### src/rtl/regdst_queue.sv
// Selects one of NUM_IN destination indices and queues it in a DEPTH-entry write-back FIFO.
// Latency: a push is visible on dst_head one cycle later (no bypass); hazard flags are combinational.
// Backpressure: a push while full is dropped (ovf) unless a pop happens in the same cycle; a pop while empty is ignored (udf).
// Optional feature macro: HAZARD_CHECK_EN enables source-register hazard comparators.
module regdst_queue #(
  parameter int WIDTH  = 5,
  parameter int NUM_IN = 5,
  parameter int SEL_W  = 3,
  parameter int DEPTH  = 4
) (
  input  logic                      clk,
  input  logic                      reset,
  input  logic [NUM_IN*WIDTH-1:0]   data_in,
  input  logic [SEL_W-1:0]          sel,
  input  logic                      dst_load,
  input  logic                      wb_done,
  input  logic                      flush,
  input  logic [WIDTH-1:0]          rs_addr,
  input  logic [WIDTH-1:0]          rt_addr,
  output logic [WIDTH-1:0]          dst_head,
  output logic                      head_valid,
  output logic                      full,
  output logic                      empty,
  output logic [$clog2(DEPTH):0]    count,
  output logic                      sel_err,
  output logic                      ovf,
  output logic                      udf,
  output logic                      hazard_rs,
  output logic                      hazard_rt
);

  localparam int PW = $clog2(DEPTH);
  localparam int CW = PW + 1;
  localparam logic [SEL_W:0] NUM_IN_L = NUM_IN[SEL_W:0];
  localparam logic [CW-1:0]  DEPTH_L  = DEPTH[CW-1:0];

  logic [WIDTH-1:0] mem_q [DEPTH];
  logic [PW-1:0]    wr_ptr_q, wr_ptr_d;
  logic [PW-1:0]    rd_ptr_q, rd_ptr_d;
  logic [CW-1:0]    count_q, count_d;
  logic             sel_err_q, sel_err_d;
  logic             ovf_q, ovf_d;
  logic             udf_q, udf_d;

  logic             sel_ok;
  logic [WIDTH-1:0] sel_dat;
  logic             full_w, empty_w;
  logic             push, pop;

  assign sel_ok  = ({1'b0, sel} < NUM_IN_L);
  assign full_w  = (count_q == DEPTH_L);
  assign empty_w = (count_q == '0);

  // A flush cycle neither pushes nor pops, and a pop on an empty queue is never honoured.
  assign push = !flush && dst_load && (!full_w || wb_done);
  assign pop  = !flush && wb_done && !empty_w;

  // Candidate mux; out-of-range selects yield index 0.
  always_comb begin
    sel_dat = '0;
    for (int i = 0; i < NUM_IN; i++) begin
      if (sel == i[SEL_W-1:0]) sel_dat = data_in[i*WIDTH +: WIDTH];
    end
  end

  // Next-state for pointers, occupancy and sticky error flags.
  always_comb begin
    wr_ptr_d  = wr_ptr_q;
    rd_ptr_d  = rd_ptr_q;
    count_d   = count_q;
    sel_err_d = sel_err_q | (push && !sel_ok);
    ovf_d     = ovf_q | (!flush && dst_load && full_w && !wb_done);
    udf_d     = udf_q | (!flush && wb_done && empty_w);
    if (flush) begin
      wr_ptr_d = '0;
      rd_ptr_d = '0;
      count_d  = '0;
    end else begin
      if (push) wr_ptr_d = wr_ptr_q + 1'b1;
      if (pop)  rd_ptr_d = rd_ptr_q + 1'b1;
      case ({push, pop})
        2'b10:   count_d = count_q + 1'b1;
        2'b01:   count_d = count_q - 1'b1;
        default: count_d = count_q;
      endcase
    end
  end

  // Control state register with asynchronous clear.
  always_ff @(posedge clk or posedge reset) begin
    if (reset) begin
      wr_ptr_q  <= '0;
      rd_ptr_q  <= '0;
      count_q   <= '0;
      sel_err_q <= 1'b0;
      ovf_q     <= 1'b0;
      udf_q     <= 1'b0;
    end else begin
      wr_ptr_q  <= wr_ptr_d;
      rd_ptr_q  <= rd_ptr_d;
      count_q   <= count_d;
      sel_err_q <= sel_err_d;
      ovf_q     <= ovf_d;
      udf_q     <= udf_d;
    end
  end

  // Storage needs no reset: slots are only read while counted as occupied.
  always_ff @(posedge clk) begin
    if (push) mem_q[wr_ptr_q] <= sel_dat;
  end

  assign dst_head   = empty_w ? '0 : mem_q[rd_ptr_q];
  assign head_valid = !empty_w;
  assign full       = full_w;
  assign empty      = empty_w;
  assign count      = count_q;
  assign sel_err    = sel_err_q;
  assign ovf        = ovf_q;
  assign udf        = udf_q;

`ifdef HAZARD_CHECK_EN
  logic          hz_rs, hz_rt;
  logic [PW-1:0] slot;

  // Compare sources against occupied slots only, walking from the head; $zero never matches.
  always_comb begin
    hz_rs = 1'b0;
    hz_rt = 1'b0;
    slot  = '0;
    for (int k = 0; k < DEPTH; k++) begin
      slot = rd_ptr_q + k[PW-1:0];
      if (k[CW-1:0] < count_q) begin
        if ((rs_addr != '0) && (mem_q[slot] == rs_addr)) hz_rs = 1'b1;
        if ((rt_addr != '0) && (mem_q[slot] == rt_addr)) hz_rt = 1'b1;
      end
    end
  end

  assign hazard_rs = hz_rs;
  assign hazard_rt = hz_rt;
`else
  logic unused_src;
  assign unused_src = ^{rs_addr, rt_addr};
  assign hazard_rs  = 1'b0;
  assign hazard_rt  = 1'b0;
`endif

endmodule

### config.mk
export PLATFORM = ihp-sg13g2
export DESIGN_NAME = regdst_queue
export DESIGN_NICKNAME = d
export VERILOG_FILES = /design/src/rtl/regdst_queue.sv
export SDC_FILE = /design/constraint.sdc
export NUM_CORES = 1
export LEC_CHECK = 0
export BUFFER_PORTS_ARGS = -buffer_cell sg13g2_buf_2
export CAP_MARGIN = 20
export CELL_PAD_IN_SITES_DETAIL_PLACEMENT = 2
export CELL_PAD_IN_SITES_GLOBAL_PLACEMENT = 2
export CORE_ASPECT_RATIO = 0.75
export CORE_MARGIN = 24
export CORE_UTILIZATION = 31
export DETAILED_ROUTE_END_ITERATION = 6
export PLACE_DENSITY_LB_ADDON = 0.1
export SLEW_MARGIN = 20
export SYNTH_ARGS = -nofsm -noshare
export SYNTH_HDL_FRONTEND = slang
export SYNTH_SLANG_ARGS = --single-unit
### constraint.sdc
create_clock -name clk -period 1 [get_ports clk]
set_input_delay 0.3 -clock clk [delete_from_list [all_inputs] [get_ports clk]]
set_output_delay 0.3 -clock clk [all_outputs]
set_load 0.1 [all_outputs]
### Word-level counts from Yosys, hierarchy flattened

Memories as Yosys holds them, arrays and structs flattened.
Index checks and enable logic that the tools add are counted.

* register bits: 10
* memory bits (writable): 20
* input port bits: 43
* output and inout bits: 16
* word-level logic and storage cells: 55
* memories: 1

* add/subtract/negate cells: 4
* order comparisons: 1
* eq/ne operators: 7
* multiplexer cells: 14
* bitwise logic cells: 3
* reduce and logical (&&, ||, !) cells: 19

Memories
* mem_q: words 4, bits a word 5, read ports 1, clocked after Yosys merged registers in 0, wr ports 1, line 37 `logic [WIDTH-1:0] mem_q [DEPTH];`

Operators with widths (count)
* two-way mux 5 bit: 6
* logical AND 1 bit: 8
* two-way mux 2 bit: 4
* equality test 3 x 2 -> 1 bit, second input constant: 2
* equality test 3 bit, second input constant: 2
* zero test 3 bit: 2
* one-hot mux 3 bit (2 select lines): 1
* zero test 1 bit: 5
* adder 2 x 1 -> 2 bit, second input constant: 2
* nonzero test 2 bit: 2
* adder 3 x 1 -> 3 bit, second input constant: 1
* equality test 3 x 1 -> 1 bit, second input constant: 1
* < comparator 3 bit, second input constant: 1
* two-way mux 3 bit: 1
* bitwise OR 1 bit: 3
* nonzero test 3 bit: 1
* subtractor 3 x 1 -> 3 bit, second input constant: 1
* equality test 2 x 1 -> 1 bit, second input constant: 1
* equality test 2 bit, second input constant: 1
* two-way mux 1 bit: 2
* logical OR 1 bit: 1

### Logic depth before layout (Yosys ltp)

Gate-level depths: netlist of the first run.

* depth in word-level cells: 7
* depth in mapped cells: 6
* gate-level depth less buffers: 5

### Worst setup path before layout of the first run

Ideal clock, no wire load.

* path kind: register -> output
* start point: register count_q[1], in the netlist count[1]
* end point: output port dst_head[0]
* arrival: 2.603 ns
* required time: 0.700 ns
* slack: -1.903 ns
* stages on the path, launching flop included: 4
* buffers on the path: 0
* cell sequence: dfrbpq_1 > nor3_1 > inv_2 > and2_1

* longest elaborated chain between the ends: 2

Ends and longest elaborated chain
* from (decl): line 40 `logic [CW-1:0] count_q, count_d;`
* from (signal assigned): line 101 `count_q <= count_d;`
* zero test 3 bit: line 52 `assign empty_w = (count_q == '0);`
* named net empty: line 23 `output logic empty,`
* two-way mux 5 bit: line 113 `assign dst_head = empty_w ? '0 : mem_q[rd_ptr_q];`
* to (decl): line 20 `output logic [WIDTH-1:0] dst_head,`

The timed path passes the listed nets, and every way through them passes these cells.

### Worst setup path in the final report of the first run

* start point: register rd_ptr_q[0]
* end point: output port dst_head[0]

* longest elaborated chain between the ends: 2

Ends and longest elaborated chain
* from (decl): line 39 `logic [PW-1:0] rd_ptr_q, rd_ptr_d;`
* from (signal assigned): line 100 `rd_ptr_q <= rd_ptr_d;`
* memory (4 x 5 bit)
* two-way mux 5 bit: line 113

No other way between the ends.

==> out/qor.yml, run 1 <==
status: "complete, but fails checks"
violations: "negative setup slack"
fin_crit_sh_pct: 122.4
finClkSkew_ns: 0.006915
area_growth_pct: 40.29
dieHeight_um: 134.9
fillers: 615
r2r_cells: 8
num_rows: 22
syn_inst: 155
ys.flop_type: "dfrbpq_1"
synth_common_cells: "30 x dfrbpq_1, 29 x mux2_1, 13 x nor2_1, 7 x and2_1, 7 x nor2b_1"
p_total_mw: 3.242
track_usage_pct: 5.054
drive_above_1_share_pct: 31.80
r2r_start: "count[0]"
ys_warn_count: 1
whs_ns: 0.2853
wl_metal3_mm: 3.622
cpPeakStageDelay_ns: 0.22
min_from: "udf"
cp_slowest_cell: "mux4_1"
drv_fanout: 0
r2r_end: "mem_q[0][0]"
p_leak_nw: 356.5
drc: 0
clk_pin_slew_worst_paths_ns: 0.04
slew_viol_final: 0
yosysUniqueCellTypes: 31
final_antenna_net_count: 0
grt_pass1_wl_mm: 11.93
vias: 1398
cp.arrival_ns: 0.92
h-tree-depth: 3
start_kind: "flip-flop"
min_to: "udf"
maxCapViolations: 0
rrSetupSlack_ns: -0.08
die_x_um: 163.9
routabilityCongestion: 0.5403
yosysMostFrequentCell: "dfrbpq_1"
io_pins: 59
yosysSeqAreaShare_pct: 47.10
overflow: 0
cts_tree: "built"
grt_max_degree: 9
synth_top_area_share_pct: 47.10
clock_path_buffers: 2
endpoint_kind: "output port"
dp_slack_ns: -0.1487
crit_fanout: 6
start_util_pct: 32.44
fin_nets: 300
dr.pass1.iters: 4
fmax_ghz: 0.8170
syn_area_um2: 3121
critPathTopFamily: "multiplexers"
worst-endpoint-required_ns: 0.70
antenna_found_initial: 0
coreArea_um2: 9620
synthTopCellsByArea: "dfrbpq_1 47%, mux2_1 17%, mux4_1 6.1%, nor2_1 3.0%, a22oi_1 2.1%"
ys_ff_latch: 30
clk_latency_ns: 0.22
avgSynthCellArea_um2: 20.13
setup_slack_ns: -0.2240
port_buffers: 46
power.density_nw_per_um2: 740.4
worstMarginPinSlew_ns: 0.2229
relSlewSlack_pct: 91.11
drt-total-wl_mm: 7.899
drtIter0Drc: 33
setup-violations-final: 28
synth_top_cell_by_area: "dfrbpq_1"
dieArea_um2: 22100
crit_type: "flip-flop to output port"
routed.top_layer: "Metal4"
n_tap_cell: 0
hold_violations: 0
cts_inserted_buffers: 9
wl_metal4_um: 59
layout_min_cycle_time_ns: 1.224
antenna_cells: 0
crit_start: "rd_ptr_q[0]"
grt_pass1_vias: 1627
clock-sinks: 30
path_buf_inv: 2
path_cells: "buf_8 > mux4_1 > and2_2 > buf_16"
cts_root_buffer: "buf_4"
whs_path_depth: 1
dp_hpwl_mm: 6.368
worst_ir_drop_vdd_uv: 7086
wl_metal2_mm: 4.217
hold_buffers: 0
rsz0062_at_grt: "yes"
hp-class: "flip-flop to flip-flop"
vias_per_cell: 5.356
wire_per_inst_um: 30.26
==> worst max-delay path by stage <==
| stage | end | slack, ns | cells after the start |
|---|---|---|---|
| after floorplan | dst_head[0] | -0.86 | 3 |
| after global placement | mem_q[3][2] | -0.13 | 5 |
| after detailed placement | mem_q[2][1] | -0.15 | 5 |
| after CTS | dst_head[4] | -0.25 | 4 |
| after global routing | dst_head[4] | -0.29 | 4 |
| final | dst_head[0] | -0.22 | 4 |
==> stage by stage <==
| step | instances | utilization, % | cell area [µm²] | setup TNS [ns] |
|---|---|---|---|---|
| after floorplan | 175 | - | 3300 | -8.782 |
| after global placement | 238 | 42.63 | 4101 | -2.143 |
| after detailed placement | 238 | 42.63 | 4101 | -2.925 |
| after CTS | 254 | 44.72 | 4302 | -1.701 |
| after global routing | 261 | 45.51 | 4378 | -4.770 |
| final | 261 | 45.51 | 4378 | -2.465 |
==> layout by cell type, fill, tap and decap left out, types with 4 or more instances in the layout <==
cell type,synthesis,layout
and2_2,0,6
tiehi,1,20
a22oi_1,6,6
mux4_1,5,5
buf_2,1,40
nor2_1,13,12
nor2b_1,7,7
buf_16,1,8
mux2_1,29,29
buf_4,4,13
nand3_1,5,5
buf_8,2,5
dfrbpq_1,30,26
buf_1,4,30
nand2_1,6,6
dfrbpq_2,0,4
o21ai_1,4,4
inv_1,2,4
==> report_power, final <==
part	total [mW]	switching, mW	internal (mW)
Sequential	1.91	0.0637	1.84
Clock	0.683	0.304	0.379
Combinational	0.651	0.302	0.349
Total	3.24	0.669	2.57
==> cell type report <==
class                   count  area (µm²)  area share [%]
flip-flops and latches     30        1477           33.73
multi-input cells         108        1459           33.32
repair buffers             83        1090           24.91
tie cells                  22       159.7           3.647
clock buffers              13       159.7           3.647
inverters                   3       21.77          0.4973
clock inverters             2       10.89          0.2487
==> sequential cells by signal, indices dropped and copies added (netlist names) <==
register and count:
count 3, mem_q 20, ovf 1, rd_ptr_q 2, sel_err 1, udf 1
wr_ptr_q 2
==> per-layer routing <==
layer	global-route usage [%]	vias to the layer above
Metal1	-	761
Metal2	12.08	629
Metal3	8.527	8
Metal4	0	0
Metal5	0	-
==> timing repair <==
item                       4_1_cts  5_1_grt
gates resized for setup          6        6
pin swaps                        0        2
setup buffers                    1        7
setup endpoints to repair        9       22
==> logic make-up (layout without fill, tap and decap cells) <==
logic type	count (synthesis)	count (layout)	synth area share, %
flops	30	30	47.10
compound gates	17	17	5.807
other cells	2	22	0.4652
xor+xnor	5	5	2.326
mux	34	34	22.97
simple gates	52	52	14.71
buf+inv	15	101	6.628
No activity file was read; power rests on OpenSTA's default activity.
==> run 2: changes to the inputs <==
Settings changed: CELL_PAD_IN_SITES_DETAIL_PLACEMENT 2 to not set, CELL_PAD_IN_SITES_GLOBAL_PLACEMENT 2 to not set, CORE_UTILIZATION 31 to 47, PLACE_DENSITY set to 0.77, PLACE_DENSITY_LB_ADDON 0.1 to not set.
==> out/qor.yml, run 2 (synthesis gave the netlist of run 1 again) <==
vias: 1457  # was 1398
crit_fanout: 6  # unchanged
top_register: "mem_q"  # unchanged
utilization_pct: 70.32  # was 45.51%
die_x_um: 142.1  # was 163.9 µm
wl_metal3_mm: 3.328  # was 3.622 mm
n_tap_cell: 0  # unchanged
worst_ir_drop_vdd_uv: 4475  # was 7086 µV
dp_hpwl_mm: 4.912  # was 6.368 mm
fillers: 271  # was 615
antenna_found_initial: 0  # unchanged
area_growth_pct: 44.24  # was 40.29%
min_to: "udf"  # unchanged
violations: "negative setup slack"  # unchanged
start_kind: "flip-flop"  # unchanged
hold_violations: 0  # unchanged
crit_start: "rd_ptr_q[0]"  # unchanged
wire_per_inst_um: 25.97  # was 30.26 µm
drtIter0Drc: 96  # was 33
grt_pass1_vias: 1545  # was 1627
cts_root_buffer: "buf_4"  # unchanged
finClkSkew_ns: 0.006757  # was 0.006915 ns
critPathTopFamily: "multiplexers"  # unchanged
cts_tree: "built"  # unchanged
whs_path_depth: 1  # unchanged
clock-sinks: 30  # unchanged
vias_per_cell: 5.457  # was 5.356
fin_nets: 305  # was 300
min_from: "udf"  # unchanged
fin_crit_sh_pct: 124.2  # was 122.4%
status: "complete, but fails checks"  # unchanged
antenna_cells: 0  # unchanged
power.density_nw_per_um2: 734.2  # was 740.4 nW/µm²
wl_metal2_mm: 3.414  # was 4.217 mm
overflow: 0  # unchanged
worstMarginPinSlew_ns: 0.2149  # was 0.2229 ns
regArea_um2: 1475  # was 1477 µm²
crit_type: "flip-flop to output port"  # unchanged
dp_cells: 237  # was 238
path_cells: "buf_8 > mux4_1 > and2_2 > buf_16"  # unchanged
dr.pass1.iters: 4  # unchanged
multi_input_area_um2: 1470  # was 1459 µm²
clk_latency_ns: 0.22  # about the same
p_leak_nw: 164.0  # was 356.5 nW
dieHeight_um: 118.6  # was 134.9 µm
path_buf_inv: 2  # unchanged
largest_register_ffs: 20  # unchanged
slew_viol_final: 0  # unchanged
maxCapViolations: 0  # unchanged
endpoint_kind: "output port"  # unchanged
drv_fanout: 0  # unchanged
setup_slack_ns: -0.2423  # was -0.2240 ns
stdcell_count: 267  # was 261
start_util_pct: 48.75  # was 32.44%
rsz0062_at_grt: "yes"  # unchanged
track_usage_pct: 5.379  # was 5.054%
clk_pin_slew_worst_paths_ns: 0.04  # about the same
setup-violations-final: 18  # was 28
rrSetupSlack_ns: -0.05  # was -0.08 ns
cp.arrival_ns: 0.94  # was 0.92 ns
layout_commonest_cell: "buf_2"  # unchanged
layout_min_cycle_time_ns: 1.242  # was 1.224 ns
port_buffers: 46  # unchanged
fmax_ghz: 0.8049  # was 0.8170 GHz
routabilityCongestion: 0.5812  # was 0.5403
final_antenna_net_count: 0  # unchanged
io_pins: 59  # unchanged
drt-total-wl_mm: 6.935  # was 7.899 mm
cp_slowest_cell: "mux4_1"  # unchanged
hold_buffers: 0  # unchanged
hp-class: "flip-flop to flip-flop"  # unchanged
drc: 0  # unchanged
p_total_mw: 3.305  # was 3.242 mW
r2r_end: "count[0]"  # was mem_q[0][0]
r2r_start: "count[1]"  # was count[0]
dp_slack_ns: -0.1718  # was -0.1487 ns
relSlewSlack_pct: 91.43  # was 91.11%
layout_common_cells: "44 x buf_2, 30 x buf_1, 29 x mux2_1"  # was 40 x buf_2, 30 x buf_1, 29 x mux2_1
h-tree-depth: 3  # unchanged
r2r_cells: 8  # unchanged
clock_path_buffers: 2  # unchanged
dieArea_um2: 16850  # was 22100 µm²
num_rows: 18  # was 22
worst-endpoint-required_ns: 0.70  # about the same
grt_max_degree: 9  # unchanged
wl_metal4_um: 189  # was 59 µm
whs_ns: 0.2834  # was 0.2853 ns
grt_pass1_wl_mm: 9.648  # was 11.93 mm
drive_above_1_share_pct: 34.46  # was 31.80%
cpPeakStageDelay_ns: 0.23  # was 0.22 ns
cts_inserted_buffers: 9  # unchanged
coreArea_um2: 6401  # was 9620 µm²
run 2: per-stage QoR:
step / instance area (µm²) / setup TNS (ns)
final: 4502 / -1.822
after global routing: 4502 / -3.521
after CTS: 4356 / -1.659
after detailed placement: 4061 / -2.990
after global placement: 4061 / -2.225
after floorplan: 3300 / -8.782
run 2: report_power, final:
part / internal [mW] / switching (mW) / total [mW]
Combinational: 0.383 / 0.304 / 0.687
Clock: 0.391 / 0.312 / 0.702
Sequential: 1.84 / 0.0733 / 1.92
run 2: layer usage:
metal | global-route usage, % | share of wire (%)
Metal2 | 11.82 | 49
Metal3 | 9.868 | 48
Metal4 | 0 | 2.7
Metal5 | 0 | 0.043
run 2: repair_timing:
item | in CTS | in global routing
resized for setup | 16 | 13
pin swaps | 3 | 4
endpoints found under the setup margin | 11 | 26
setup buffers | 4 | 11
run 2: how the worst max path moves through the flow:
stage                       end  depth (start not counted)
floorplan           dst_head[0]                          3
global placement    mem_q[2][0]                          7
detailed placement  mem_q[3][3]                          7
CTS                 dst_head[3]                          4
global route        dst_head[3]                          4
finish              dst_head[3]                          4
run 2: worst reg2reg max path: cells and delay by family, from the launching register on:
| kind | cells | stage delay, ns |
|---|---|---|
| XOR/XNOR | 1 | 0.10 |
| flip-flops | 1 | 0.21 |
| AND/OR/NAND/NOR | 3 | 0.26 |
| buffers and inverters | 4 | 0.38 |
run 2: cell type report:
cell class                      instances  area share (%)
Sequential cell                        30           32.77
Clock inverter                          2          0.2418
Multi-Input combinational cell        108           32.65
Inverter                                3          0.4837
Tie cell                               22           3.547
Clock buffer                           14           3.708
Timing Repair Buffer                   88           26.60
